===== src/rtl/dispatch_scheduler_pkg.sv =====
// Shared types for the message dispatch scheduler: destination codes,
// FSM state encoding and the queued-message layout.
package dispatch_scheduler_pkg;

  localparam logic [1:0] DEST_LIB    = 2'd0;
  localparam logic [1:0] DEST_FIRE   = 2'd1;
  localparam logic [1:0] DEST_SCHOOL = 2'd2;
  localparam logic [1:0] DEST_RIB    = 2'd3;

  localparam int unsigned MSG_DATA_W = 4;

  typedef enum logic [1:0] {
    IDLE = 2'd0,
    SEND = 2'd1,
    GAP  = 2'd2
  } state_t;

  typedef struct packed {
    logic [MSG_DATA_W-1:0] data;
    logic [1:0]            dest;
  } fifo_entry_t;

endpackage


===== src/rtl/dispatch_scheduler_msg_fifo.sv =====
// Synchronous FIFO with head peek; pop only retires the head entry.
module msg_fifo #(
  parameter int unsigned WIDTH = 6,
  parameter int unsigned DEPTH = 4
) (
  input  logic                     clk,
  input  logic                     rst_n,
  input  logic                     push,
  input  logic                     pop,
  input  logic [WIDTH-1:0]         wdata,
  output logic [WIDTH-1:0]         head,
  output logic [$clog2(DEPTH):0]   count,
  output logic                     full,
  output logic                     empty
);

  localparam int unsigned AW = $clog2(DEPTH);
  localparam logic [AW:0] FULL_CNT = (AW+1)'(DEPTH);

  logic [WIDTH-1:0] mem [DEPTH];
  logic [AW-1:0]    wr_ptr;
  logic [AW-1:0]    rd_ptr;
  logic             do_push;
  logic             do_pop;

  assign full    = (count == FULL_CNT);
  assign empty   = (count == '0);
  assign do_push = push && !full;
  assign do_pop  = pop && !empty;
  assign head    = mem[rd_ptr];

  // Storage, wrapping pointers and occupancy count
  always_ff @(posedge clk or negedge rst_n) begin
    if (!rst_n) begin
      wr_ptr <= '0;
      rd_ptr <= '0;
      count  <= '0;
      for (int unsigned i = 0; i < DEPTH; i++) mem[i] <= '0;
    end else begin
      if (do_push) begin
        mem[wr_ptr] <= wdata;
        wr_ptr      <= wr_ptr + 1'b1;
      end
      if (do_pop) rd_ptr <= rd_ptr + 1'b1;
      case ({do_push, do_pop})
        2'b10:   count <= count + 1'b1;
        2'b01:   count <= count - 1'b1;
        default: count <= count;
      endcase
    end
  end

endmodule


===== src/rtl/dispatch_scheduler.sv =====
// Queues destination-tagged messages and drives a 1-to-4 demux one message
// at a time, holding each until acked, retrying on timeout, dropping after
// the final attempt.
module dispatch_scheduler
  import dispatch_scheduler_pkg::*;
#(
  parameter int unsigned DATA_W      = MSG_DATA_W,
  parameter int unsigned FIFO_DEPTH  = 4,
  parameter int unsigned ACK_TIMEOUT = 8,
  parameter int unsigned MAX_RETRY   = 2
) (
  input  logic                          clk,
  input  logic                          rst_n,
  input  logic                          req_valid,
  input  logic [DATA_W-1:0]             req_data,
  input  logic [1:0]                    req_dest,
  output logic                          req_ready,
  input  logic [3:0]                    dest_ack,
  output logic [DATA_W-1:0]             demux_in,
  output logic [1:0]                    demux_sel,
  output logic                          demux_enable,
  output logic [$clog2(FIFO_DEPTH):0]   fifo_level,
  output logic [7:0]                    sent_count,
  output logic                          drop_pulse,
  output logic [1:0]                    drop_dest
);

  localparam int unsigned TW = $clog2(ACK_TIMEOUT);
  localparam int unsigned RW = (MAX_RETRY > 0) ? $clog2(MAX_RETRY + 1) : 1;
  localparam logic [TW-1:0] TIMER_LAST = TW'(ACK_TIMEOUT - 1);
  localparam logic [RW-1:0] RETRY_LAST = RW'(MAX_RETRY);

  state_t              state, state_n;
  logic [TW-1:0]       timer, timer_n;
  logic [RW-1:0]       retry, retry_n;
  logic                retry_pend, pend_n;
  logic [DATA_W-1:0]   in_n;
  logic [1:0]          sel_n;
  logic                en_n;
  logic [7:0]          sent_n;
  logic                drop_n;
  logic [1:0]          drop_dest_n;
  logic                pop;
  logic                fifo_full;
  logic                fifo_empty;
  logic [DATA_W+1:0]   head;
  logic [DATA_W-1:0]   head_data;
  logic [1:0]          head_dest;

  assign req_ready = rst_n && !fifo_full;
  assign head_data = head[DATA_W+1:2];
  assign head_dest = head[1:0];

  msg_fifo #(
    .WIDTH (DATA_W + 2),
    .DEPTH (FIFO_DEPTH)
  ) u_fifo (
    .clk   (clk),
    .rst_n (rst_n),
    .push  (req_valid && req_ready),
    .pop   (pop),
    .wdata ({req_data, req_dest}),
    .head  (head),
    .count (fifo_level),
    .full  (fifo_full),
    .empty (fifo_empty)
  );

  // FSM, attempt timer, retry counter and registered demux/status outputs
  always_ff @(posedge clk or negedge rst_n) begin
    if (!rst_n) begin
      state        <= IDLE;
      timer        <= '0;
      retry        <= '0;
      retry_pend   <= 1'b0;
      demux_in     <= '0;
      demux_sel    <= '0;
      demux_enable <= 1'b0;
      sent_count   <= '0;
      drop_pulse   <= 1'b0;
      drop_dest    <= '0;
    end else begin
      state        <= state_n;
      timer        <= timer_n;
      retry        <= retry_n;
      retry_pend   <= pend_n;
      demux_in     <= in_n;
      demux_sel    <= sel_n;
      demux_enable <= en_n;
      sent_count   <= sent_n;
      drop_pulse   <= drop_n;
      drop_dest    <= drop_dest_n;
    end
  end

  // Next-state logic; the head stays queued across retries and is popped
  // only when the message completes (ack or drop)
  always_comb begin
    state_n     = state;
    timer_n     = timer;
    retry_n     = retry;
    pend_n      = retry_pend;
    in_n        = demux_in;
    sel_n       = demux_sel;
    en_n        = demux_enable;
    sent_n      = sent_count;
    drop_n      = 1'b0;
    drop_dest_n = drop_dest;
    pop         = 1'b0;
    case (state)
      IDLE: begin
        en_n = 1'b0;
        if (!fifo_empty) begin
          in_n    = head_data;
          sel_n   = head_dest;
          en_n    = 1'b1;
          timer_n = '0;
          retry_n = '0;
          pend_n  = 1'b0;
          state_n = SEND;
        end
      end
      SEND: begin
        if (dest_ack[demux_sel]) begin
          pop     = 1'b1;
          sent_n  = sent_count + 8'd1;
          en_n    = 1'b0;
          pend_n  = 1'b0;
          state_n = GAP;
        end else if (timer == TIMER_LAST && retry == RETRY_LAST) begin
          pop         = 1'b1;
          drop_n      = 1'b1;
          drop_dest_n = demux_sel;
          en_n        = 1'b0;
          pend_n      = 1'b0;
          state_n     = GAP;
        end else if (timer == TIMER_LAST) begin
          retry_n = retry + 1'b1;
          pend_n  = 1'b1;
          en_n    = 1'b0;
          state_n = GAP;
        end else begin
          timer_n = timer + 1'b1;
        end
      end
      GAP: begin
        if (retry_pend) begin
          en_n    = 1'b1;
          timer_n = '0;
          pend_n  = 1'b0;
          state_n = SEND;
        end else if (!fifo_empty) begin
          in_n    = head_data;
          sel_n   = head_dest;
          en_n    = 1'b1;
          timer_n = '0;
          retry_n = '0;
          state_n = SEND;
        end else begin
          en_n    = 1'b0;
          state_n = IDLE;
        end
      end
      default: begin
        en_n    = 1'b0;
        state_n = IDLE;
      end
    endcase
  end

endmodule


===== config.mk =====
export PLATFORM = ihp-sg13g2
export DESIGN_NAME = dispatch_scheduler
export DESIGN_NICKNAME = d
export VERILOG_FILES = /design/src/rtl/dispatch_scheduler_pkg.sv /design/src/rtl/dispatch_scheduler_msg_fifo.sv /design/src/rtl/dispatch_scheduler.sv
export SDC_FILE = /design/constraint.sdc
export NUM_CORES = 1
export LEC_CHECK = 0
export ABC_AREA = 1
export BUFFER_PORTS_ARGS = -buffer_cell sg13g2_buf_2
export CORE_ASPECT_RATIO = 0.9
export CORE_MARGIN = 25
export CORE_UTILIZATION = 28
export CTS_BUF_LIST = sg13g2_buf_16
export CTS_CLUSTER_DIAMETER = 150
export DETAILED_ROUTE_END_ITERATION = 10
export PLACE_DENSITY = 0.48
export SLEW_MARGIN = 20
export SYNTH_ARGS = -nofsm -noshare
export SYNTH_HDL_FRONTEND = slang
export SYNTH_SLANG_ARGS = --single-unit

===== constraint.sdc =====
create_clock -name clk -period 1.3 [get_ports clk]
set_input_delay 0.13 -clock clk [delete_from_list [all_inputs] [get_ports clk]]
set_output_delay 0.13 -clock clk [all_outputs]
set_load 0.05 [all_outputs]

## After elaboration in Yosys (flattened, before gate mapping)

Cells that the tools add are included.

| operators by class | value |
|---|---|
| reductions and logical operators | 20 |
| equal/unequal tests | 14 |
| bitwise logic cells | 3 |
| add/subtract/negate cells | 7 |
| mux-type cells | 50 |
| $lt $le $gt $ge | 4 |

Operator list:

| kind | count |
|---|---|
| 24-bit bitwise mux | 1 |
| 2-bit 2-to-1 mux | 11 |
| 6-bit 2-to-1 mux | 3 |
| 1-bit 2-to-1 mux | 17 |
| 3-bit 2-to-1 mux | 5 |
| 6-bit binary-select mux with 2-bit select | 1 |
| 6-bit demux with 2-bit select | 1 |
| 2-bit inequality test, second input constant | 6 |
| 2-bit case mux with 3 select lines | 2 |
| 3-bit case mux with 3 select lines | 1 |
| 8-bit by 1-bit adder with 8-bit output, second input constant | 1 |
| 4-bit 2-to-1 mux | 2 |
| 4-bit case mux with 2 select lines | 1 |
| 2-bit by 1-bit adder with 2-bit output, second input constant | 3 |
| 3-bit by 1-bit adder with 3-bit output, second input constant | 2 |
| 2-bit == test, second input constant | 3 |
| 3-bit == test, second input constant | 2 |
| 3-bit >= comparator, second input constant | 2 |
| 1-bit logical AND | 6 |
| 2-bit NOT with 3-bit output | 2 |
| 1-bit case mux with 3 select lines | 2 |
| 3-bit case mux with 2 select lines | 1 |
| 2-bit AND reduction | 3 |
| 3-bit AND reduction | 2 |
| other kinds (15) | 18 |

| storage, ports and cells | value |
|---|---|
| logic and storage cells | 115 |
| input port bits | 13 |
| register bits | 57 |

## Logic depth before layout (Yosys ltp)

Gate-level depths: netlist of run 1.

| logic depth | value |
|---|---|
| word-level depth | 8 |
| depth in mapped cells | 10 |

## Cells and area by module

A second synthesis of run 1 with hierarchy kept.

| unflattened totals | value |
|---|---|
| cells, all modules | 310 |
| area, all modules | 5,002.1 um2 |

Modules (own cells, without submodules):

| module | instances | cells each | sequential area each (um2) | area an instance (um2) |
|---|---|---|---|---|
| msg_fifo | 1 | 163 | 1,518.7 | 2,634.3 |
| dispatch_scheduler | 1 | 147 | 1,273.7 | 2,367.8 |

## Worst setup path after synthesis of run 1

No wires, ideal clock.

| timing path | value |
|---|---|
| path kind | reg2reg |
| from | register u_fifo.count[0] |
| to | register u_fifo.mem[10] (netlist bit) |
| stages on the path, launching flop included | 8 |
| library setup time | 127 ps |
| buffers on the path | 1 |
| path slack | -14 ps |
| arrival | 1,187 ps |
| cell sequence | dfrbpq_1 -> nor2_2 -> a21oi_2 -> nand2_2 -> inv_2 -> nand3_1 -> buf_4 -> o21ai_1 |

| between the ends | value |
|---|---|
| cells in the longest elaborated chain, start to end | 5 |

RTL lines:

| element | line | text |
|---|---|---|
| start, declared | dispatch_scheduler_msg_fifo.sv:12 | `output logic [$clog2(DEPTH):0] count,` |
| start signal, assigned | dispatch_scheduler_msg_fifo.sv:46 | `2'b10: count <= count + 1'b1;` |
| start signal, assigned | dispatch_scheduler_msg_fifo.sv:47 | `2'b01: count <= count - 1'b1;` |
| start signal, assigned | dispatch_scheduler_msg_fifo.sv:48 | `default: count <= count;` |
| 3-bit == test | dispatch_scheduler_msg_fifo.sv:26 | `assign full = (count == FULL_CNT);` |
| 1-bit zero test | dispatch_scheduler.sv:50 | `assign req_ready = rst_n && !fifo_full;` |
| 1-bit logical AND | dispatch_scheduler.sv:50 |  |
| net req_ready | dispatch_scheduler.sv:17 | `output logic req_ready,` |
| 1-bit logical AND | dispatch_scheduler.sv:60 | `.push (req_valid && req_ready),` |
| 1-bit logical AND | dispatch_scheduler_msg_fifo.sv:28 | `assign do_push = push && !full;` |
| end signal, assigned by index | dispatch_scheduler_msg_fifo.sv:41 | `mem[wr_ptr] <= wdata;` |
| end, declared | dispatch_scheduler_msg_fifo.sv:20 | `logic [WIDTH-1:0] mem [DEPTH];` |

The timed path passes the listed nets, and every way through them passes these cells.
A chain may end at the register's enable or synchronous reset.

## Worst setup path after layout of run 1

| timing path | value |
|---|---|
| from | register demux_sel[0] |
| to | register u_fifo.count[1] |

| between the ends | value |
|---|---|
| cells in the longest elaborated chain, start to end | 7 |

RTL lines:

| element | line | text |
|---|---|---|
| start, declared | dispatch_scheduler.sv:20 | `output logic [1:0] demux_sel,` |
| start signal, assigned | dispatch_scheduler.sv:88 | `demux_sel <= sel_n;` |
| 1-bit binary-select mux with 2-bit select * | dispatch_scheduler.sv:124 | `if (dest_ack[demux_sel]) begin` |
| 1-bit 2-to-1 mux (implied by the code) * | dispatch_scheduler.sv:124 |  |
| 1-bit 2-to-1 mux * | dispatch_scheduler.sv:124 |  |
| 1-bit 2-to-1 mux * | dispatch_scheduler.sv:110 | `case (state)` |
| 1-bit logical AND * | dispatch_scheduler_msg_fifo.sv:29 | `assign do_pop = pop && !empty;` |
| 2-bit by 1-bit == test with 1-bit output or 2-bit == test (tied branches) | dispatch_scheduler_msg_fifo.sv:45 | `case ({do_push, do_pop})` |
| 3-bit case mux with 2 select lines or 2-bit nonzero test (tied branches) | n/a |  |

Every way passes the cells marked *; elsewhere a longest branch is shown, timed or not. The select of a mux whose other input is x is not followed.

==> impl_metrics.yaml, run 1 <==
outcome:
  status: "finished, violations left"
  violations: "fanout limit"
floorplan:
  rows: 32
  die-area_sq_um: 33100
  tap_cells: 0
  core-area_sq_um: 16720
  initial_utilization_pct: 29.12
  die_width_microns: 189.0
  die_h_microns: 175.1
  ios: 35
global_routing:
  grt_pass1_vias: 2317
  antenna_found_initial: 0
  grt_max_degree: 17
  grt_pass1_wl_microns: 15040
  grt-ovfl-total: 0
  grtUsageTotal_pct: 4.090
sta:
  fin_crit_ns: 1.132
  fanout_violations: 1
  relSlewSlack_pct: 90.60
  timing.fmax_mhz: 883.8
  fin_worst_skew_ns: 0.009286
  period_share_pct: 87.04
  setup_viol: 0
  fin_ws_ns: 0.1685
  worstMarginPinSlew_ns: 0.2356
  fin_tns_setup_ns: 0
  maxSlewViolCount: 0
  rsz0062_at_grt: "false"
  hold_viol_final: 0
placement:
  dpl.hpwl_microns: 6991
  gp_congestion: 0.5149
  placed_cell_area_sq_um: 5298
  pre_cts_slack_ns: 0.1566
  portBuffers: 34
yosys:
  synth-compound-area-share_pct: 13.19
  synth_fp_nets: 302
  yosys.area_share.simple_pct: 18.85
  ys_types: 27
  syn_inst: 289
  syn_area_per_cell_sq_um: 16.85
  synth_comb_area_leader: "simple AND/OR/NAND/NOR gates"
  yosysWarningCount: 1
  synth_mux_area_share_pct: 1.490
  syn-cell-area_sq_um: 4870
  ys_ff_latch: 57
  synth_seq_area_share_pct: 57.34
  synth_xor_area_share_pct: 3.279
flow_run:
  maxCapViolCount: 0
clock_tree:
  cts-htree-levels: 4
  cts_tree: "built"
  clock-sinks: 57
  post-cts-setup-buffers: 0
  cts_buffers: 17
  clk_latency_ns: 0.21
  cts-root-buf: "buf_16"
  holdBufCountCts: 0
  clkTransAtPathRegs_ns: 0.02
  cts.path.max_buffers: 2
  cts_resized: 0
critical_path:
  criticalPathCategory: "flop to flop"
  start_kind: "flop"
  worstSetupEndpointType: "flop"
  startpoint: "demux_sel[0]"
  crit_required_ns: 1.37
  r2r_start: "demux_sel[0]"
  path_max_fanout: 6
  crit_arrival_ns: 1.21
power_and_ir_drop:
  power_mw: 8.685
  clkPwrFrac_pct: 30.3
  pwr-share-comb_pct: 26.1
  power_switching_mw: 2.519
  p_sw_share_pct: 29.01
  power_frac_seq_pct: 43.6
  p_int_mw: 6.165
  leakagePower_nw: 702.1
  ir_drop_uv: 22090
  p_per_area_nw_per_um2: 1412
drt:
  ant_nets: 0
  vias: 2118
  vias_per_cell: 5.678
  drt_wl_total_microns: 9341
  drc_errors: 0
  post_drt_wl_per_cell_microns: 25.04
  drtIter0Drc: 84
  firstDrtPassIters: 4
final_layout:
  final_cell_mix: "56 x dfrbpq_1, 52 x o21ai_1, 48 x nand2_1"
  diodes: 0
  nets: 373
  nFillCells: 1062
  mostFrequentLayoutCell: "dfrbpq_1"
  stdcell_area_sq_um: 6151
  syn2layout_area_growth_pct: 26.30
  drive_above_1_share_pct: 21.98
worst_hold_path:
  hold_start: "req_data[1]"
  hold_path_class: "input pin to flop"
==> Yosys cell counts (all sizes together) <==
master | n | area, sq um
nand3 | 12 | 108.9
and2 | 1 | 9.072
or2 | 1 | 9.072
nor3 | 5 | 74.39
nor2 | 18 | 148.8
xnor2 | 8 | 116.1
inv | 35 | 201.4
a221oi | 2 | 29.03
nor2b | 4 | 39.92
a21oi | 15 | 141.5
nand2 | 60 | 479.0
dfrbpq | 57 | 2792
nand4 | 2 | 21.77
mux2 | 4 | 72.58
xor2 | 3 | 43.55
buf | 7 | 83.46
o21ai | 52 | 471.7
nand2b | 3 | 27.22
==> logic make-up (layout without fill, tap and decap cells) <==
| group | after synthesis | after routing |
|---|---|---|
| muxes | 4 | 4 |
| buffers and inverters | 42 | 126 |
| and+or+nand+nor | 106 | 106 |
| AOI/OAI and AO/OA | 69 | 69 |
| DFF | 57 | 57 |
| xor gates and xnor gates | 11 | 11 |
==> power by group through the flow <==
stage               clock, mW  combinational [mW]  sequential [mW]
floorplan                   0                1.24             4.13
global placement            0                2.29             3.81
detailed placement          0                2.29             3.80
CTS                      2.67                2.32             3.79
global route             2.75                2.56             3.86
finish                   2.64                2.26             3.78
==> metrics by stage <==
step	utilization [%]	hold slack (ns)	instances
global route	36.78	0.1545	373
floorplan	-	0.2270	289
detailed placement	31.68	0.2737	341
global placement	31.68	0.2728	341
finish	36.78	0.1604	373
CTS	36.78	0.1585	373
==> cell type report <==
| cell class | count | area, sq um | share of cell area, % |
|---|---|---|---|
| clock buffer | 17 | 771.1 | 12.54 |
| clock inverter | 15 | 81.65 | 1.327 |
| inverter | 35 | 201.4 | 3.274 |
| multi-input combinational | 190 | 1793 | 29.14 |
| sequential | 57 | 2794 | 45.43 |
| timing repair buffer | 59 | 509.8 | 8.289 |
==> critical path: stages, from the launching register on <==
cell and delay [ns]:
dfrbpq_1 0.25, inv_4 0.06, nand2_2 0.04, nand2_1 0.05, nand2_1 0.04, nand3_1 0.21, nand2_2 0.11, nand2_1 0.10
nand2_1 0.05, nand2_1 0.05, o21ai_1 0.04
==> registers in the layout, summed over array words and instances (netlist names) <==
register       cells
demux_sel          2
timer              3
demux_enable       1
u_fifo.mem        24
drop_dest          2
sent_count         8
state              2
drop_pulse         1
retry              2
retry_pend         1
u_fifo.count       3
u_fifo.wr_ptr      2
demux_in           4
u_fifo.rd_ptr      2
==> worst paths after layout <==
kind                                     to  slack [ns]  depth (start not counted)
hold / removal               u_fifo.mem[15]        0.16                          3
max in group asynchronous  u_fifo.rd_ptr[1]        0.47                          4
setup / recovery            u_fifo.count[1]        0.17                         10
setup reg to reg            u_fifo.count[1]        0.17                         10
hold reg to reg               sent_count[7]        0.28                          1
min in group asynchronous     u_fifo.mem[2]        0.30                          2
==> metal layers <==
layer | wire length [microns] | GRT usage (%) | up-vias
Metal1 | - | - | 1142
Metal2 | 4574 | 8.959 | 968
Metal3 | 4706 | 7.518 | 8
Metal4 | 60 | 0 | 0
Metal5 | 0 | 0 | -
(Power assumes the default switching activity.)
==> run 2, diff against run 1 <==
--- a/config.mk
+++ b/config.mk
@@ -10,7 +10,7 @@
 export CORE_ASPECT_RATIO = 0.9
 export CORE_MARGIN = 25
 export CORE_UTILIZATION = 28
-export CTS_BUF_LIST = sg13g2_buf_16
+export CTS_BUF_LIST = sg13g2_buf_8
 export CTS_CLUSTER_DIAMETER = 150
 export DETAILED_ROUTE_END_ITERATION = 10
 export PLACE_DENSITY = 0.48
==> run 2 against run 1 <==
Net effect:
- the run still ends with fanout limit unresolved
- clock skew decreased by 0.0048 ns
- sequential power about the same
- routed wire length increased by 0.26%
==> impl_metrics.yaml, run 2 (synthesis gave the netlist of run 1 again) <==
outcome:
  status: "finished, violations left"
  violations: "fanout limit"
sta:
  rsz0062_at_grt: "false"
  fanout_violations: 1
  period_share_pct: 86.55
  setup_viol: 0
  fin_ws_ns: 0.1749
  fin_worst_skew_ns: 0.004527
  maxSlewViolCount: 0
  relSlewSlack_pct: 90.79
  fin_crit_ns: 1.125
  fin_tns_setup_ns: 0
  timing.fmax_mhz: 888.8
  worstMarginPinSlew_ns: 0.2310
  whs_ns: 0.1568
  hold_viol_final: 0
global_routing:
  grt_pass1_wl_microns: 15060
  grt-ovfl-total: 0
  antenna_found_initial: 0
  grt_pass1_vias: 2318
  grtUsageTotal_pct: 4.043
  grt_max_degree: 17
clock_tree:
  cts_tree: "built"
  cts.path.max_buffers: 2
  clock-sinks: 57
  cts-root-buf: "buf_8"
  cts_buffers: 17
  clk_latency_ns: 0.22
  cts-htree-levels: 4
  clkTransAtPathRegs_ns: 0.03
  cts_resized: 0
final_layout:
  syn2layout_area_growth_pct: 19.15
  diodes: 0
  drive_above_1_share_pct: 22.13
  nFillCells: 1093
  top_register: "u_fifo.mem"
  reg_top3: "u_fifo.mem: 24 flops, sent_count: 8 flops, demux_in: 4 flops"
  final_cell_mix: "56 x dfrbpq_1, 52 x o21ai_1, 48 x nand2_1"
  multi_input_area_sq_um: 1793
  mostFrequentLayoutCell: "dfrbpq_1"
  final_cells: 375
  nets: 375
  largest_reg_flops: 24
  register_area_sq_um: 2794
critical_path:
  crit_required_ns: 1.39
  start_kind: "flop"
  path_max_fanout: 4
  crit_chain: "nand2_2 > nor2b_2 > nand2_1 > nand3_1 > buf_4 > buf_1 > nand3_1 > nand2b_1 > nand2_1 > o21ai_1"
  crit_arrival_ns: 1.21
  max_stage_delay_ns: 0.21
  criticalPathCategory: "flop to flop"
  worstSetupEndpointType: "flop"
  slowest_stage: "dfrbpq_1"
placement:
  portBuffers: 34
  dp_cells: 341
  gp_congestion: 0.5149
  pre_cts_slack_ns: 0.1566
  dpl.hpwl_microns: 6991
floorplan:
  tap_cells: 0
  core-area_sq_um: 16720
  initial_utilization_pct: 29.12
  ios: 35
  rows: 32
  die-area_sq_um: 33100
  die_h_microns: 175.1
  die_width_microns: 189.0
drt:
  post_drt_wl_per_cell_microns: 24.97
  ant_nets: 0
  drc_errors: 0
  metal4RoutedLength_microns: 62
  drtIter0Drc: 92
  vias_per_cell: 5.712
  drt_wl_total_microns: 9365
  wl_metal3_microns: 4726
  firstDrtPassIters: 4
  vias: 2142
  drt-metal2-wl_microns: 4576
power_and_ir_drop:
  power_mw: 7.624
  p_per_area_nw_per_um2: 1314
  ir_drop_uv: 9142
  leakagePower_nw: 712.2
worst_hold_path:
  hold_path_class: "input pin to flop"
flow_run:
  maxCapViolCount: 0
run 2: changes by cell type in the layout (fill, tap and decap cells not counted):
cell,delta
buf_1,+1
buf_16,-17
buf_8,+17
buf_4,+1
run 2: per-layer routing:
layer	up-vias	share of wire (%)	global-route usage, %
Metal1	1145	-	-
Metal2	987	49	8.825
Metal3	10	50	7.456
Metal4	0	0.66	0
Metal5	-	0	0
run 2: where the power goes:
group	internal (mW)	switching, mW
sequential	3.44	0.340
combinational	0.825	1.47
clock	0.984	0.567
run 2: critical path: cells and delay by family, from the launching register on:
kind / cells / cell delay, ns
buf+inv: 2 / 0.19
simple gates: 7 / 0.56
compound gates: 1 / 0.04
flops: 1 / 0.21
run 2: timing repair:
item / CTS / global route
endpoints found under the hold margin: 0 / 0
hold buffers: 0 / 0
setup buffers: 0 / 2
setup endpoints to repair: 0 / 1
run 2: path summary, 6_finish.rpt:
path,slack [ns],depth (start not counted),start,to
min in group asynchronous,0.29,2,rst_n,u_fifo.mem[14]
worst min register to register,0.28,1,sent_count[7],sent_count[7]
max in group asynchronous,0.49,4,rst_n,u_fifo.mem[18]
worst min-delay path,0.16,3,req_data[1],u_fifo.mem[21]
worst max register to register,0.17,10,timer[0],u_fifo.count[1]
worst max-delay path,0.17,10,timer[0],u_fifo.count[1]
run 2: final cells by class:
type,instances,area share [%]
sequential,57,48.16
multi-input combinational,190,30.89
timing repair buffer,61,9.162
clock buffer,17,6.911
inverter,35,3.471
clock inverter,15,1.407
run 2: through the flow:
step | utilization (%) | instance area, sq um
floorplan | - | 4872
global placement | 31.68 | 5298
detailed placement | 31.68 | 5298
CTS | 34.57 | 5781
global route | 34.70 | 5802
finish | 34.70 | 5802
==> run 3, diff against run 2 <==
--- a/config.mk
+++ b/config.mk
@@ -8,11 +8,12 @@
 export ABC_AREA = 1
 export BUFFER_PORTS_ARGS = -buffer_cell sg13g2_buf_2
 export CORE_ASPECT_RATIO = 0.9
-export CORE_MARGIN = 25
+export CORE_MARGIN = 24
 export CORE_UTILIZATION = 28
 export CTS_BUF_LIST = sg13g2_buf_8
 export CTS_CLUSTER_DIAMETER = 150
 export DETAILED_ROUTE_END_ITERATION = 10
+export MAX_ROUTING_LAYER = Metal4
 export PLACE_DENSITY = 0.48
 export SLEW_MARGIN = 20
 export SYNTH_ARGS = -nofsm -noshare
==> run 3 against run 2 <==
Net effect:
- cell count down 0.53%
- core utilization decreased by 0.23 points
- global-route usage increased by 1.4 points
- clock skew is essentially flat
- sequential power hardly changed
- clock power about the same
- power decreased by 1.1%
- first-iteration DRC count rose by 47%
- the flow still finishes with violations (fanout limit)
==> impl_metrics.yaml, run 3 (synthesis gave the netlist of run 1 again) <==
worst_hold_path:
  hold_path_class: "input pin to flop"
  hold_start: "req_data[2]"
  whs_endpoint: "u_fifo.mem[4]"
  min_delay_path_depth: 3
critical_path:
  r2r_setup_slack_ns: 0.20
  crit_required_ns: 1.39
  r2r-end: "u_fifo.count[1]"
  r2r_start: "timer[0]"
  path_max_fanout: 5
  worstRegToRegCells: 9
  crit_arrival_ns: 1.19
  start_kind: "flop"
  criticalPathCategory: "flop to flop"
  worstSetupEndpointType: "flop"
sta:
  fin_worst_skew_ns: 0.004419
  whs_ns: 0.1455
  rsz0062_at_grt: "false"
  relSlewSlack_pct: 89.51
  setup_viol: 0
  timing.fmax_mhz: 910.3
  fin_crit_ns: 1.099
  maxSlewViolCount: 0
  hold_viol_final: 0
  worstMarginPinSlew_ns: 0.2630
  fin_tns_setup_ns: 0
  fanout_violations: 1
  period_share_pct: 84.50
power_and_ir_drop:
  p_int_mw: 5.224
  leakagePower_nw: 711.8
  power_switching_mw: 2.318
  ir_drop_uv: 12020
  p_sw_share_pct: 30.74
  p_per_area_nw_per_um2: 1304
  clkPwrFrac_pct: 20.4
  pwr-share-comb_pct: 29.6
  power_frac_seq_pct: 49.9
drt:
  vias: 2111
  post_drt_wl_per_cell_microns: 23.73
  firstDrtPassIters: 4
  ant_nets: 0
  drt_wl_total_microns: 8850
  vias_per_cell: 5.660
  drc_errors: 0
  drtIter0Drc: 135
floorplan:
  die_width_microns: 187.0
  die-area_sq_um: 32370
  ios: 35
  die_h_microns: 173.1
  core-area_sq_um: 16780
  rows: 32
  initial_utilization_pct: 29.02
  tap_cells: 0
placement:
  portBuffers: 34
  dpl.hpwl_microns: 6587
  dp_cells: 339
  gp_congestion: 0.5764
  placed_cell_area_sq_um: 5280
clock_tree:
  cts_buffers: 17
  clkTransAtPathRegs_ns: 0.03
  cts.path.max_buffers: 2
  clk_latency_ns: 0.23
  cts-root-buf: "buf_8"
  cts_tree: "built"
  clock-sinks: 57
  cts-htree-levels: 4
  holdBufCountCts: 0
final_layout:
  nets: 373
  diodes: 0
  final_util_pct: 34.47
  drive_above_1_share_pct: 23.06
  reg_top3: "u_fifo.mem: 24 flops, sent_count: 8 flops, demux_in: 4 flops"
  nFillCells: 1120
  largest_reg_flops: 24
  syn2layout_area_growth_pct: 18.78
  final_cells: 373
  final_cell_mix: "56 x dfrbpq_1, 52 x o21ai_1, 48 x nand2_1"
  top_register: "u_fifo.mem"
  stdcell_area_sq_um: 5784
  mostFrequentLayoutCell: "dfrbpq_1"
global_routing:
  antenna_found_initial: 0
  grt_pass1_vias: 2257
  grtUsageTotal_pct: 5.395
  grt_pass1_wl_microns: 14020
  grtUsagemetal3_pct: 6.574
  grt-ovfl-total: 0
  grt.busiest_layer: "Metal2"
  grt_max_degree: 17
  metal4_usage_pct: 0
  use_metal2_pct: 9.333
flow_run:
  maxCapViolCount: 0
outcome:
  status: "finished, violations left"
  violations: "fanout limit"
==> run 3: cell types whose count changed in the layout (fill, tap and decap cells not counted) <==
cell / delta
buf_1: -5
buf_2: +3
buf_4: +1
buf_8: -1
==> run 3: final cells by class <==
| type | count | area, sq um | share of cell area, % |
|---|---|---|---|
| Timing Repair Buffer | 59 | 513.5 | 8.877 |
| Multi-Input combinational cell | 190 | 1793 | 30.99 |
| Inverter | 35 | 201.4 | 3.482 |
| Clock inverter | 15 | 81.65 | 1.412 |
| Sequential cell | 57 | 2794 | 48.31 |
| Clock buffer | 17 | 401.0 | 6.932 |
==> run 3: worst max-delay path by stage <==
stage / to / from / slack [ns]
after floorplan: u_fifo.mem[10] / u_fifo.count[1] / 0.01
after global placement: u_fifo.count[0] / demux_sel[0] / 0.15
after detailed placement: u_fifo.count[0] / demux_sel[0] / 0.15
after CTS: retry[0] / demux_sel[0] / 0.13
after global routing: u_fifo.count[1] / timer[0] / 0.09
final: u_fifo.count[1] / timer[0] / 0.20
==> run 3: timing repair <==
item | CTS | global route
setup buffers | 0 | 2
resized for setup | 0 | 0
endpoints found under the setup margin | 0 | 1
hold endpoints to repair | 0 | 0
==> run 3: critical path: stages, from the launching register on <==
cell and delay [ns]:
dfrbpq_1 0.21, nand2_2 0.07, nor2b_2 0.08, nand2_1 0.10
nand3_1 0.07, buf_4 0.11, nand2_2 0.08, nand2_1 0.08
nand2_2 0.07, o21ai_1 0.09
==> run 3: power groups by stage <==
stage          clock (mW)  sequential (mW)  combinational (mW)
2_1_floorplan           0             4.13                1.24
5_1_grt              1.66             3.84                2.51
3_5_place_dp            0             3.79                2.23
3_3_place_gp            0             3.79                2.22
4_1_cts              1.57             3.78                2.25
6_report             1.54             3.77                2.23
==> run 3: per-stage QoR <==
step | power (mW) | setup slack, ns
detailed placement | 6.018 | 0.1463
finish | 7.543 | 0.2014
global placement | 6.005 | 0.1489
global route | 8.010 | 0.09074
floorplan | 5.365 | 0.01237
CTS | 7.591 | 0.1312
==> run 3: per-layer routing <==
metal   share of wire (%)  wire, microns
Metal5                  0              0
Metal4               0.56             50
Metal3                 46           4101
Metal2                 53           4699
